[src/rtl/fir_ctrl.sv]
// Stream controller around a pipelined FIR: forwards samples, appends TAPS zero beats per block,
// tracks results in flight and realigns the Q15 product. Define FIR_CTRL_SAT_EN to saturate on overflow.
module fir_ctrl #(
    parameter int DWIDTH  = 16,
    parameter int OWIDTH  = 2*DWIDTH,
    parameter int TAPS    = 8,
    parameter int MAX_OUT = 4
) (
    input  logic              clk,
    input  logic              rstn,
    input  logic              en,
    input  logic [DWIDTH-1:0] s_data,
    input  logic              s_valid,
    output logic              s_ready,
    input  logic              s_last,
    output logic [DWIDTH-1:0] f_data,
    output logic              f_valid,
    input  logic              f_ready,
    input  logic [OWIDTH-1:0] f_res,
    input  logic              f_res_valid,
    output logic              f_res_ready,
    output logic [DWIDTH-1:0] m_data,
    output logic              m_valid,
    input  logic              m_ready,
    output logic              m_last,
    output logic              busy
);
    // state | meaning
    // IDLE  | waiting for en
    // RUN   | forwarding input samples into the filter
    // FLUSH | pushing TAPS zero samples to flush the filter pipeline
    // DRAIN | waiting for the remaining results to leave the filter
    typedef enum logic [1:0] {IDLE, RUN, FLUSH, DRAIN} state_t;

    localparam int CW = $clog2(MAX_OUT + 1);
    localparam int FW = $clog2(TAPS + 1);

    state_t          state_q, state_d;
    logic [CW-1:0]   out_cnt_q, out_cnt_d;
    logic [FW-1:0]   flush_cnt_q, flush_cnt_d;
    logic            full;
    logic            f_hs;
    logic            r_hs;
    logic [DWIDTH-1:0] m_trunc;
    logic            unused_res;

    assign full = (out_cnt_q == CW'(MAX_OUT));

    always_comb begin
        s_ready = 1'b0;
        f_valid = 1'b0;
        f_data  = '0;
        case (state_q)
            RUN: begin
                f_data  = s_data;
                f_valid = s_valid && !full;
                s_ready = f_ready && !full;
            end
            FLUSH:   f_valid = !full;
            default: ;
        endcase
    end

    assign f_hs        = f_valid && f_ready;
    assign r_hs        = f_res_valid && f_res_ready;
    assign f_res_ready = m_ready;
    assign m_valid     = f_res_valid;
    assign m_last      = m_valid && (state_q == DRAIN) && (out_cnt_q == CW'(1));
    assign busy        = (state_q != IDLE);

    always_comb begin
        state_d     = state_q;
        out_cnt_d   = out_cnt_q;
        flush_cnt_d = flush_cnt_q;
        if (f_hs && !r_hs) begin
            out_cnt_d = out_cnt_q + CW'(1);
        end else if (r_hs && !f_hs) begin
            out_cnt_d = out_cnt_q - CW'(1);
        end
        case (state_q)
            IDLE: begin
                if (en) state_d = RUN;
            end
            RUN: begin
                if (s_valid && s_ready && s_last) begin
                    state_d     = FLUSH;
                    flush_cnt_d = '0;
                end
            end
            FLUSH: begin
                // counter parks at TAPS on the final zero beat rather than wrapping
                if (f_hs) begin
                    if (flush_cnt_q == FW'(TAPS - 1)) begin
                        flush_cnt_d = FW'(TAPS);
                        state_d     = DRAIN;
                    end else begin
                        flush_cnt_d = flush_cnt_q + FW'(1);
                    end
                end
            end
            DRAIN: begin
                if (out_cnt_q == '0) state_d = IDLE;
            end
            default: state_d = IDLE;
        endcase
    end

    always_ff @(posedge clk or negedge rstn) begin
        if (!rstn) begin
            state_q     <= IDLE;
            out_cnt_q   <= '0;
            flush_cnt_q <= '0;
        end else begin
            state_q     <= state_d;
            out_cnt_q   <= out_cnt_d;
            flush_cnt_q <= flush_cnt_d;
        end
    end

    assign m_trunc    = f_res[OWIDTH-2 -: DWIDTH];
    assign unused_res = ^f_res;

`ifdef FIR_CTRL_SAT_EN
    // two sign bits disagree: the realigned product no longer fits in DWIDTH
    always_comb begin
        m_data = m_trunc;
        if (f_res[OWIDTH-1] != f_res[OWIDTH-2]) begin
            m_data = f_res[OWIDTH-1] ? {1'b1, {(DWIDTH-1){1'b0}}} : {1'b0, {(DWIDTH-1){1'b1}}};
        end
    end
`else
    assign m_data = m_trunc;
`endif

endmodule
[config.mk]
export PLATFORM = asap7
export DESIGN_NAME = fir_ctrl
export DESIGN_NICKNAME = d
export VERILOG_FILES = /design/src/rtl/fir_ctrl.sv
export SDC_FILE = /design/constraint.sdc
export NUM_CORES = 1
export LEC_CHECK = 0
export ABC_CLOCK_PERIOD_IN_PS = 180
export CORE_MARGIN = 2
export CORE_UTILIZATION = 25
export CORNER = BC
export DETAILED_ROUTE_END_ITERATION = 12
export DONT_BUFFER_PORTS = 1
export SLEW_MARGIN = 20
export SYNTH_ARGS = -nofsm -noshare
export SYNTH_HDL_FRONTEND = slang
export SYNTH_SLANG_ARGS = --single-unit
[constraint.sdc]
# times in ps, capacitances in fF
create_clock -name clk -period 180 [get_ports clk]
set_input_delay 18 -clock clk [delete_from_list [all_inputs] [get_ports clk]]
set_output_delay 18 -clock clk [all_outputs]
set_load 1 [all_outputs]
# == After elaboration in Yosys (flattened, before gate mapping) ==
# Index checks and enable logic that the tools add are counted.
# W data, S select, Z words.
# op_classes
eq_ne,11
n_addsub,3
reduce_logical,20
muxes,15
# op_table
operator,count
$mux W16,1
$mux W4,3
$logic_and A1 B1 Y1,10
$mux W2,5
$ne A2 B2 Y1 const B,4
$pmux W2 S4,1
$pmux W4 S2,1
$mux W3,2
$reduce_bool A2 Y1,3
$reduce_and A5 Y1,1
$add A4 B1 Y4 const B,1
$eq A2 B2 Y1 const B,2
$eq A4 B3 Y1 const B,1
$add A3 B1 Y3 const B,1
$eq A3 B1 Y1 const B,1
$eq A3 B3 Y1 const B,1
$logic_not A1 Y1,3
$logic_not A3 Y1,1
$reduce_and A3 Y1,1
$sub A3 B1 Y3 const B,1
$eq A2 B1 Y1 const B,1
$logic_not A2 Y1,1
$ne A2 B1 Y1 const B,1
$pmux W1 S2,1
$mux W1,1
# word_totals
reg_bits,9

# == Depth between registers and ports, before layout ==
# Gate-level depths: netlist of run 1.
# logic_depth
depth_word,9
ltp_mapped,7

# == Least setup slack after synthesis of run 1 ==
# No wires, ideal clock.
# synth_timing
path_kind,reg-to-reg
start,register out_cnt_q[1]
end,register out_cnt_q[1]
path_stages_with_launch,7
required_time_ps,165.3
path_slack_ps,8.2
arrival_ps,157.0
setup_ps,14.7
cell_sequence,DFFASRHQNx1 -> NAND2x2 -> OA21x2 -> BUFx6f -> OAI21x1 -> AO21x1 -> XNOR2x2
# synth_between
elab_chain_cells,8
elab_cells_between_ends,13
classes_between,add/sub (2); eq/ne (1); mux (3); reduce/logical (7)
# synth_lines
element,line,source
start: declaration,39,"logic [CW-1:0] out_cnt_q, out_cnt_d;"
start signal: assignment,115,out_cnt_q <= out_cnt_d;
$eq A3 B3 Y1,47,assign full = (out_cnt_q == CW'(MAX_OUT));
$logic_not A1 Y1,"56, 59",
$logic_and A1 B1 Y1,56,f_valid = s_valid && !full;
$pmux W1 S2,53,case (state_q)
$logic_and A1 B1 Y1,64,assign f_hs = f_valid && f_ready;
$logic_not A1 Y1,77,end else if (r_hs && !f_hs) begin
$logic_and A1 B1 Y1,77,
$reduce_bool A2 Y1 (no source line),-,
# Several ways; a longest one is shown, not always the timed one. The select of a mux whose other input is x is not followed.
# A chain may end at the register's enable or synchronous reset.

# == Final worst setup path of run 1 ==
# layout_timing
start,register out_cnt_q[0]
end,output port s_ready
# layout_between
elab_chain_cells,4
# layout_lines
element,line,source
$eq A3 B3 Y1,47,
$logic_not A1 Y1,57,s_ready = f_ready && !full;
$logic_and A1 B1 Y1,57,
$mux W1,53,
end: declaration,14,"output logic s_ready,"
# No other way between the ends.

==> run summary, run 1 <==
Status - complete, no violations
Die height - 11.0 um
Fin cells - 159
Number of maximum-capacitance constraint violations - 0
Width of the die - 11.0 um
Setup tns final - 0 ps
Class of the tightest hold or removal check - in2async
Average wire per cell in the routed design - 2.06 um
FF-to-FF End - out_cnt_q[1]
IO buf count - 0
Startpoint class of the critical path - flip-flop
Clock sink count - 9
Number of distinct library cells after synthesis - 25
Number of nets with antenna violations after routing - 0
Remaining global-route overflow - 0
Estimated wirelength of the detail-placed design - 274 um
Diodes inserted - 0
Buffer type at the clock tree root - BUFx2_ASAP7_75t_R
Chain of cells forming the critical path - NAND2x2 > OA21x2 > BUFx4f > AND3x1
Max Slew Vio Count - 0
Total placed cells including tap cells - 149
Area growth from synthesis to layout - 11.6%
CTS tree - built
Sequential-to-total area share from yosys stat - 27.5%
Final Net Count - 166
Post-route clock period utilization - 96.8%
Cell types with the highest counts after synthesis - AND3x1_ASAP7_75t_R, BUFx2_ASAP7_75t_R, DFFASRHQNx1_ASAP7_75t_R, INVx1_ASAP7_75t_R, AND2x2_ASAP7_75t_R
Count of vias placed by the detailed router - 923
Final setup violating endpoints - 0
Vias in the first global route - 817
Starting utilization of the core area - 26.4%
Wirelength, routed - 328 um
RSZ-0062 raised after global routing - no
Register bit count reported by yosys - 9
Largest voltage drop on the vdd net - 5.56 mV
Final count of hold timing violations - 0
Most used flip-flop cell after synthesis - DFFASRHQNx1_ASAP7_75t_R
Area contributors post-synth - DFFASRHQNx1_ASAP7_75t_R, AND3x1_ASAP7_75t_R, BUFx2_ASAP7_75t_R, AND2x2_ASAP7_75t_R, XNOR2x2_ASAP7_75t_R
Depth of the CTS H-tree - 1
I/O pins - 94
R2R setup slack - 7 ps
Static leakage - 7.57 nW
Post-Route Utilization - 29.5%
First-pass detailed-route iteration total - 3
Cell count after synthesis - 108
Clock insertion delay at the later pin of the skew report - 29 ps
Power density of the placed cells - 44100 mW/mm^2
Clock Skew - 1.74 ps
Clock-pin slew of the registers on the worst-case setup and hold paths - 14 ps
Maximum clock path buffer count - 2
Syn. warnings - 1
Class of the most critical setup path - reg2out
Library cell with the largest summed area after synthesis - DFFASRHQNx1_ASAP7_75t_R
Inserted Clock Buffers - 3
Crit Path Max Fanout - 8
Worst Setup End Kind - output port
Maximum clock frequency - 5740 MHz
Maximum number of pins on one net before global-route repair - 25
Global-route wire length before repair - 480 um
CP max-delay cell - DFFASRHQNx1_ASAP7_75t_R
Area enclosed by the die boundary - 122 sq um
DRC - 0
Transition time at the pin with the least slew margin - 33.1 ps
Count leader, synth - AND3x1_ASAP7_75t_R
Data arrival time of the critical path - 156 ps
Number of DRC markers after the initial detailed-route iteration - 10
Start of the worst register-to-register path - out_cnt_q[0]
Longest individual stage delay on the worst path - 52 ps
Count of standard-cell rows - 25
Vias per cell - 5.81
Top cell type's share of synthesized area - 27.5%
Avg Inst Size Synth - 0.115 sq um
Final GP Congestion - 0.501
Gr usage total - 3.19%
Post-Syn Area - 12.4 sq um
Register-to-Register Path Depth - 6
Share of cells above drive strength 1 - 37.6%
Final Critical Period - 174 ps
Normalized max-slew margin - 89.6%
Data required time at the worst endpoint - 162 ps
Area of the core region - 47.0 sq um
Post-synthesis async set-or-reset flop share - 100%
## power breakdown
part / total [W] / internal [W] / switching (W) / leakage, nW
Clock: 0.0000567 / 0.0000294 / 0.0000273 / 0.174
Sequential: 0.000154 / 0.000122 / 0.0000315 / 1.04
Combinational: 0.000402 / 0.000196 / 0.000206 / 6.35
Total: 0.000612 / 0.000347 / 0.000265 / 7.57
## registers in the layout (all words and copies together), names as in the netlist
name and cells:
flush_cnt_q 4, state_q 2, out_cnt_q 3
## cells in the final DEF, fill, tap and decap left out, drive strengths merged, types with 4 or more instances in the layout
| cell | synthesis | routed |
|---|---|---|
| BUF | 24 | 17 |
| DFFASRHQN | 9 | 9 |
| AND3 | 23 | 23 |
| INV | 9 | 9 |
| NAND2 | 4 | 4 |
| TIEHI | 1 | 9 |
| AO21 | 4 | 4 |
| AND2 | 6 | 6 |
| AND4 | 5 | 5 |
| XNOR2 | 4 | 4 |
## worst max path at each step
stage,startpoint,end,slack [ps],cells after the start
finish,out_cnt_q[0],s_ready,6,4
global route,out_cnt_q[0],s_ready,0.1,4
detailed placement,out_cnt_q[0],flush_cnt_q[0],12,6
floorplan,out_cnt_q[1],out_cnt_q[1],8,6
global placement,out_cnt_q[0],flush_cnt_q[0],13,6
CTS,out_cnt_q[0],s_ready,2,4
## cell families (layout without fill, tap and decap cells)
| family | after synthesis | count (layout) | synth area share (%) |
|---|---|---|---|
| AND/OR/NAND/NOR | 43 | 43 | 32.0 |
| AO/OA/AOI/OAI | 18 | 18 | 16.4 |
| buffers and inverters | 33 | 26 | 18.4 |
| other | 1 | 9 | 0.352 |
| XOR/XNOR | 4 | 4 | 5.28 |
| flip-flops | 9 | 9 | 27.5 |
## final cells by class
| type | count | area (sq um) |
|---|---|---|
| Fill cell | 206 | 33.2 |
| Multi-Input combinational cell | 65 | 6.68 |
| Sequential cell | 9 | 3.41 |
| Tap cell | 50 | 1.46 |
| Timing Repair Buffer | 13 | 1.24 |
| Inverter | 9 | 0.394 |
| Tie cell | 9 | 0.394 |
| Clock buffer | 4 | 0.292 |
## critical path, delay by kind of cell (launching register included)
| family | cells | cell delay, ps |
|---|---|---|
| AOI/OAI and AO/OA | 1 | 20 |
| buffers and inverters | 1 | 17 |
| DFF | 1 | 52 |
| and+or+nand+nor | 2 | 36 |
## what timing repair did
action | CTS | global route
endpoints found under the setup margin | 1 | 1
endpoints found under the hold margin | 9 | 0
setup buffers | 1 | 2
resized for setup | 0 | 1
hold buffers | 3 | 0
pin swaps | 0 | 1
## layer usage
layer	vias up	track usage, %	wire length [um]
M7	-	0	0
M6	0	0.0507	0
M5	4	2.25	29
M4	44	2.64	61
M3	72	4.59	115
M2	462	6.55	122
M1	341	-	-
## through the flow
stage,hold WS (ps),power (W),setup slack (ps),area (sq um)
CTS,9.90,0.000604,2.02,13.7
floorplan,1.10,0.000497,8.24,12.8
finish,9.27,0.000612,5.82,13.9
global route,10.2,0.000636,0.102,13.9
global placement,1.50,0.000534,13.3,13.1
detailed placement,1.49,0.000538,12.3,13.1
(Power assumes the default switching activity.)
==> run 2: changes to the inputs <==
--- a/config.mk
+++ b/config.mk
@@ -6,4 +6,5 @@
 export NUM_CORES = 1
 export LEC_CHECK = 0
+export ABC_AREA = 1
 export ABC_CLOCK_PERIOD_IN_PS = 180
 export CORE_MARGIN = 2
==> constraint.sdc (replaced) <==
# times in ps, capacitances in fF
create_clock -name clk -period 180 [get_ports clk]
set_input_delay 9 -clock clk [delete_from_list [all_inputs] [get_ports clk]]
set_output_delay 9 -clock clk [all_outputs]
set_load 1 [all_outputs]
==> run 2 against run 1 <==
  * Final area grew 25%
  * Combinational power up 71%
  * First-iteration DRC count up 90%
  * Register-to-register slack barely moved
  * Total power is 48% higher
  * Final cell count grew 25%
  * Sequential share of layout area is 5.0 points lower
  * Maximum frequency is 0.41% higher
  * Clock power is 1% higher
  * Critical path depth grew 3
  * Critical endpoint is now out_cnt_q[1]
  * Largest power group unchanged
==> run summary, run 2 <==
Maximum clock path buffer count - 2
Power density of the placed cells - 52200 mW/mm^2
Inserted Clock Buffers - 3
Clock-pin slew of the registers on the worst-case setup and hold paths - 14 ps
Register ranked first by flip-flop count - flush_cnt_q
Wirelength, routed - 317 um
Finished layout cell area - 17.4 sq um
Class of the most critical setup path - reg2reg
Area enclosed by the die boundary - 139 sq um
Number of maximum-capacitance constraint violations - 0
First-pass detailed-route iteration total - 2
Post-CTS Resized - 0
Final Critical Period - 173 ps
Average wire per cell in the routed design - 1.60 um
Worst Setup End Kind - flip-flop
Remaining global-route overflow - 0
Post-synthesis async set-or-reset flop share - 100%
Number of DRC markers after the initial detailed-route iteration - 19
Commonest non-fill, non-tap cell in the layout - AND3x1_ASAP7_75t_R
Global-route wire length before repair - 495 um
Filler Cell Count - 292
Register bit count reported by yosys - 9
Most used cells in the layout excluding fill and tap cells - AND3x1_ASAP7_75t_R, INVx1_ASAP7_75t_R, NOR2x1_ASAP7_75t_R
Clock sink count - 9
Count leader, synth - BUFx2_ASAP7_75t_R
Area used by multi-input combinational logic - 8.85 sq um
Top cell type's share of synthesized area - 22.5%
Die height - 11.8 um
Most used flip-flop cell after synthesis - DFFASRHQNx1_ASAP7_75t_R
Avg Inst Size Synth - 0.113 sq um
Cell types with the highest counts after synthesis - BUFx2_ASAP7_75t_R, AND3x1_ASAP7_75t_R, INVx1_ASAP7_75t_R
Starting utilization of the core area - 25.9%
Post-Syn Area - 15.1 sq um
I/O pins - 94
Area after DPL - 16.2 sq um
Cell count after synthesis - 134
Library cell with the largest summed area after synthesis - DFFASRHQNx1_ASAP7_75t_R
Area growth from synthesis to layout - 14.7%
Max Slew Vio Count - 0
Clock insertion delay at the later pin of the skew report - 29 ps
Pre-CTS WS - 2.25 ps
CP max-delay cell - DFFASRHQNx1_ASAP7_75t_R
Crit Path Max Fanout - 5
Data required time at the worst endpoint - 195 ps
Static leakage - 9.48 nW
Top flop regs - flush_cnt_q x4, out_cnt_q x3, state_q x2
Transition time at the pin with the least slew margin - 42.0 ps
Count of standard-cell rows - 28
Startpoint class of the critical path - flip-flop
Chain of cells forming the critical path - BUFx6f > NAND2x2 > OAI21x1 > NAND2x2 > NOR2x2 > XOR2x2 > OAI21x1
DRC - 0
Estimated wirelength of the detail-placed design - 274 um
Final count of hold timing violations - 0
Class of the tightest hold or removal check - in2async
Sequential-to-total area share from yosys stat - 22.5%
Count of vias placed by the detailed router - 1026
Final GP Congestion - 0.489
Final Net Count - 199
Post-Route Utilization - 29.7%
IO buf count - 0
Status - complete, no violations
Data arrival time of the critical path - 189 ps
Maximum clock frequency - 5760 MHz
Vias per cell - 5.18
Post-route clock period utilization - 96.4%
Area of the core region - 58.4 sq um
Share of cells above drive strength 1 - 28.2%
Vias in the first global route - 1000
Setup tns final - 0 ps
Final setup violating endpoints - 0
Syn. warnings - 1
Buffer type at the clock tree root - BUFx2_ASAP7_75t_R
Area contributors post-synth - DFFASRHQNx1_ASAP7_75t_R, AND3x1_ASAP7_75t_R, BUFx2_ASAP7_75t_R, NOR2x1_ASAP7_75t_R, NAND2x1_ASAP7_75t_R
Flip-flop count of the largest register, all copies and words added - 4
Gr usage total - 2.86%
Largest voltage drop on the vdd net - 7.56 mV
Number of nets with antenna violations after routing - 0
Buffers & Inverters on Critical Path - 1
Normalized max-slew margin - 86.9%
Worst path top cell family by delay - flip-flops
RSZ-0062 raised after global routing - no
Width of the die - 11.8 um
Clock Skew - 1.67 ps
Maximum number of pins on one net before global-route repair - 18
Depth of the CTS H-tree - 1
Number of distinct library cells after synthesis - 24
Smallest setup slack after layout - 6.53 ps
Diodes inserted - 0
Longest individual stage delay on the worst path - 49 ps
CTS tree - built
FF/Latch Area - 3.41 sq um
[run 2: changes by cell type in the layout (fill, tap and decap cells not counted), sizes merged, moves of 6 or more]
cell,change
BUF,+6
NOR2,+15
INV,+9
NAND2,+11
OAI21,+6
[run 2: stage by stage]
stage	power, W	hold WS, ps	std cells
after CTS	0.000905	0.792	197
after floorplan	0.000744	-7.90	142
after detailed placement	0.000812	-7.42	185
after global placement	0.000809	-7.43	185
final	0.000906	0.400	198
after global routing	0.000949	1.91	198
[run 2: repair_timing]
item | in CTS | in global routing
cloned | 0 | 0
setup endpoints to repair | 2 | 3
pin swaps | 0 | 2
endpoints found under the hold margin | 10 | 0
hold buffers | 4 | 0
setup buffers | 4 | 1
[run 2: report_power, final]
group / total [W] / leakage (nW) / switching, W / internal (W)
Clock: 0.0000574 / 0.174 / 0.0000280 / 0.0000294
Sequential: 0.000159 / 1.02 / 0.0000272 / 0.000132
Combinational: 0.000689 / 8.29 / 0.000387 / 0.000302
[run 2: routing by layer]
metal	routed length [um]	share of wire (%)	GRT usage [%]
M2	103	32	5.12
M3	141	44	5.19
M4	36	11	1.60
M5	36	11	2.27
M6	0	0	0.0450
M7	0	0	0
[run 2: cell type report]
class / count / share of cell area, %
Clock buffer: 4 / 1.68
Multi-Input combinational cell: 83 / 51.0
Timing Repair Buffer: 19 / 10.6
Tie cell: 9 / 2.27
Tap cell: 56 / 9.40
Inverter: 18 / 5.46
Sequential cell: 9 / 19.6
[run 2: path summary, 6_finish.rpt]
path                                 from        endpoint  slack (ps)  cells after the start
max in group asynchronous            rstn    out_cnt_q[0]         168                      3
setup reg to reg               state_q[1]    out_cnt_q[1]           7                      7
hold / removal                       rstn  flush_cnt_q[1]         0.4                      3
setup / recovery               state_q[1]    out_cnt_q[1]           7                      7
hold reg to reg            flush_cnt_q[3]  flush_cnt_q[3]          44                      1
min in group clk                       en      state_q[1]           3                      4
[run 2: kinds of logic (layout without fill, tap and decap cells)]
logic type      after synthesis  count (layout)  share of synthesized area, %
compound gates               21              21                          15.2
xor+xnor                      4               4                          4.34
buf+inv                      41              41                          18.7
flops                         9               9                          22.5
other cells                   1               9                         0.289
simple gates                 58              58                          38.9
[run 2: worst register-to-register path: stages, from the launching register on]
cell	delay [ps]
DFFASRHQNx1_ASAP7_75t_R	49
BUFx6f_ASAP7_75t_R	20
NAND2x2_ASAP7_75t_R	15
OAI21x1_ASAP7_75t_R	16
NAND2x2_ASAP7_75t_R	16
NOR2x2_ASAP7_75t_R	13
XOR2x2_ASAP7_75t_R	23
OAI21x1_ASAP7_75t_R	8
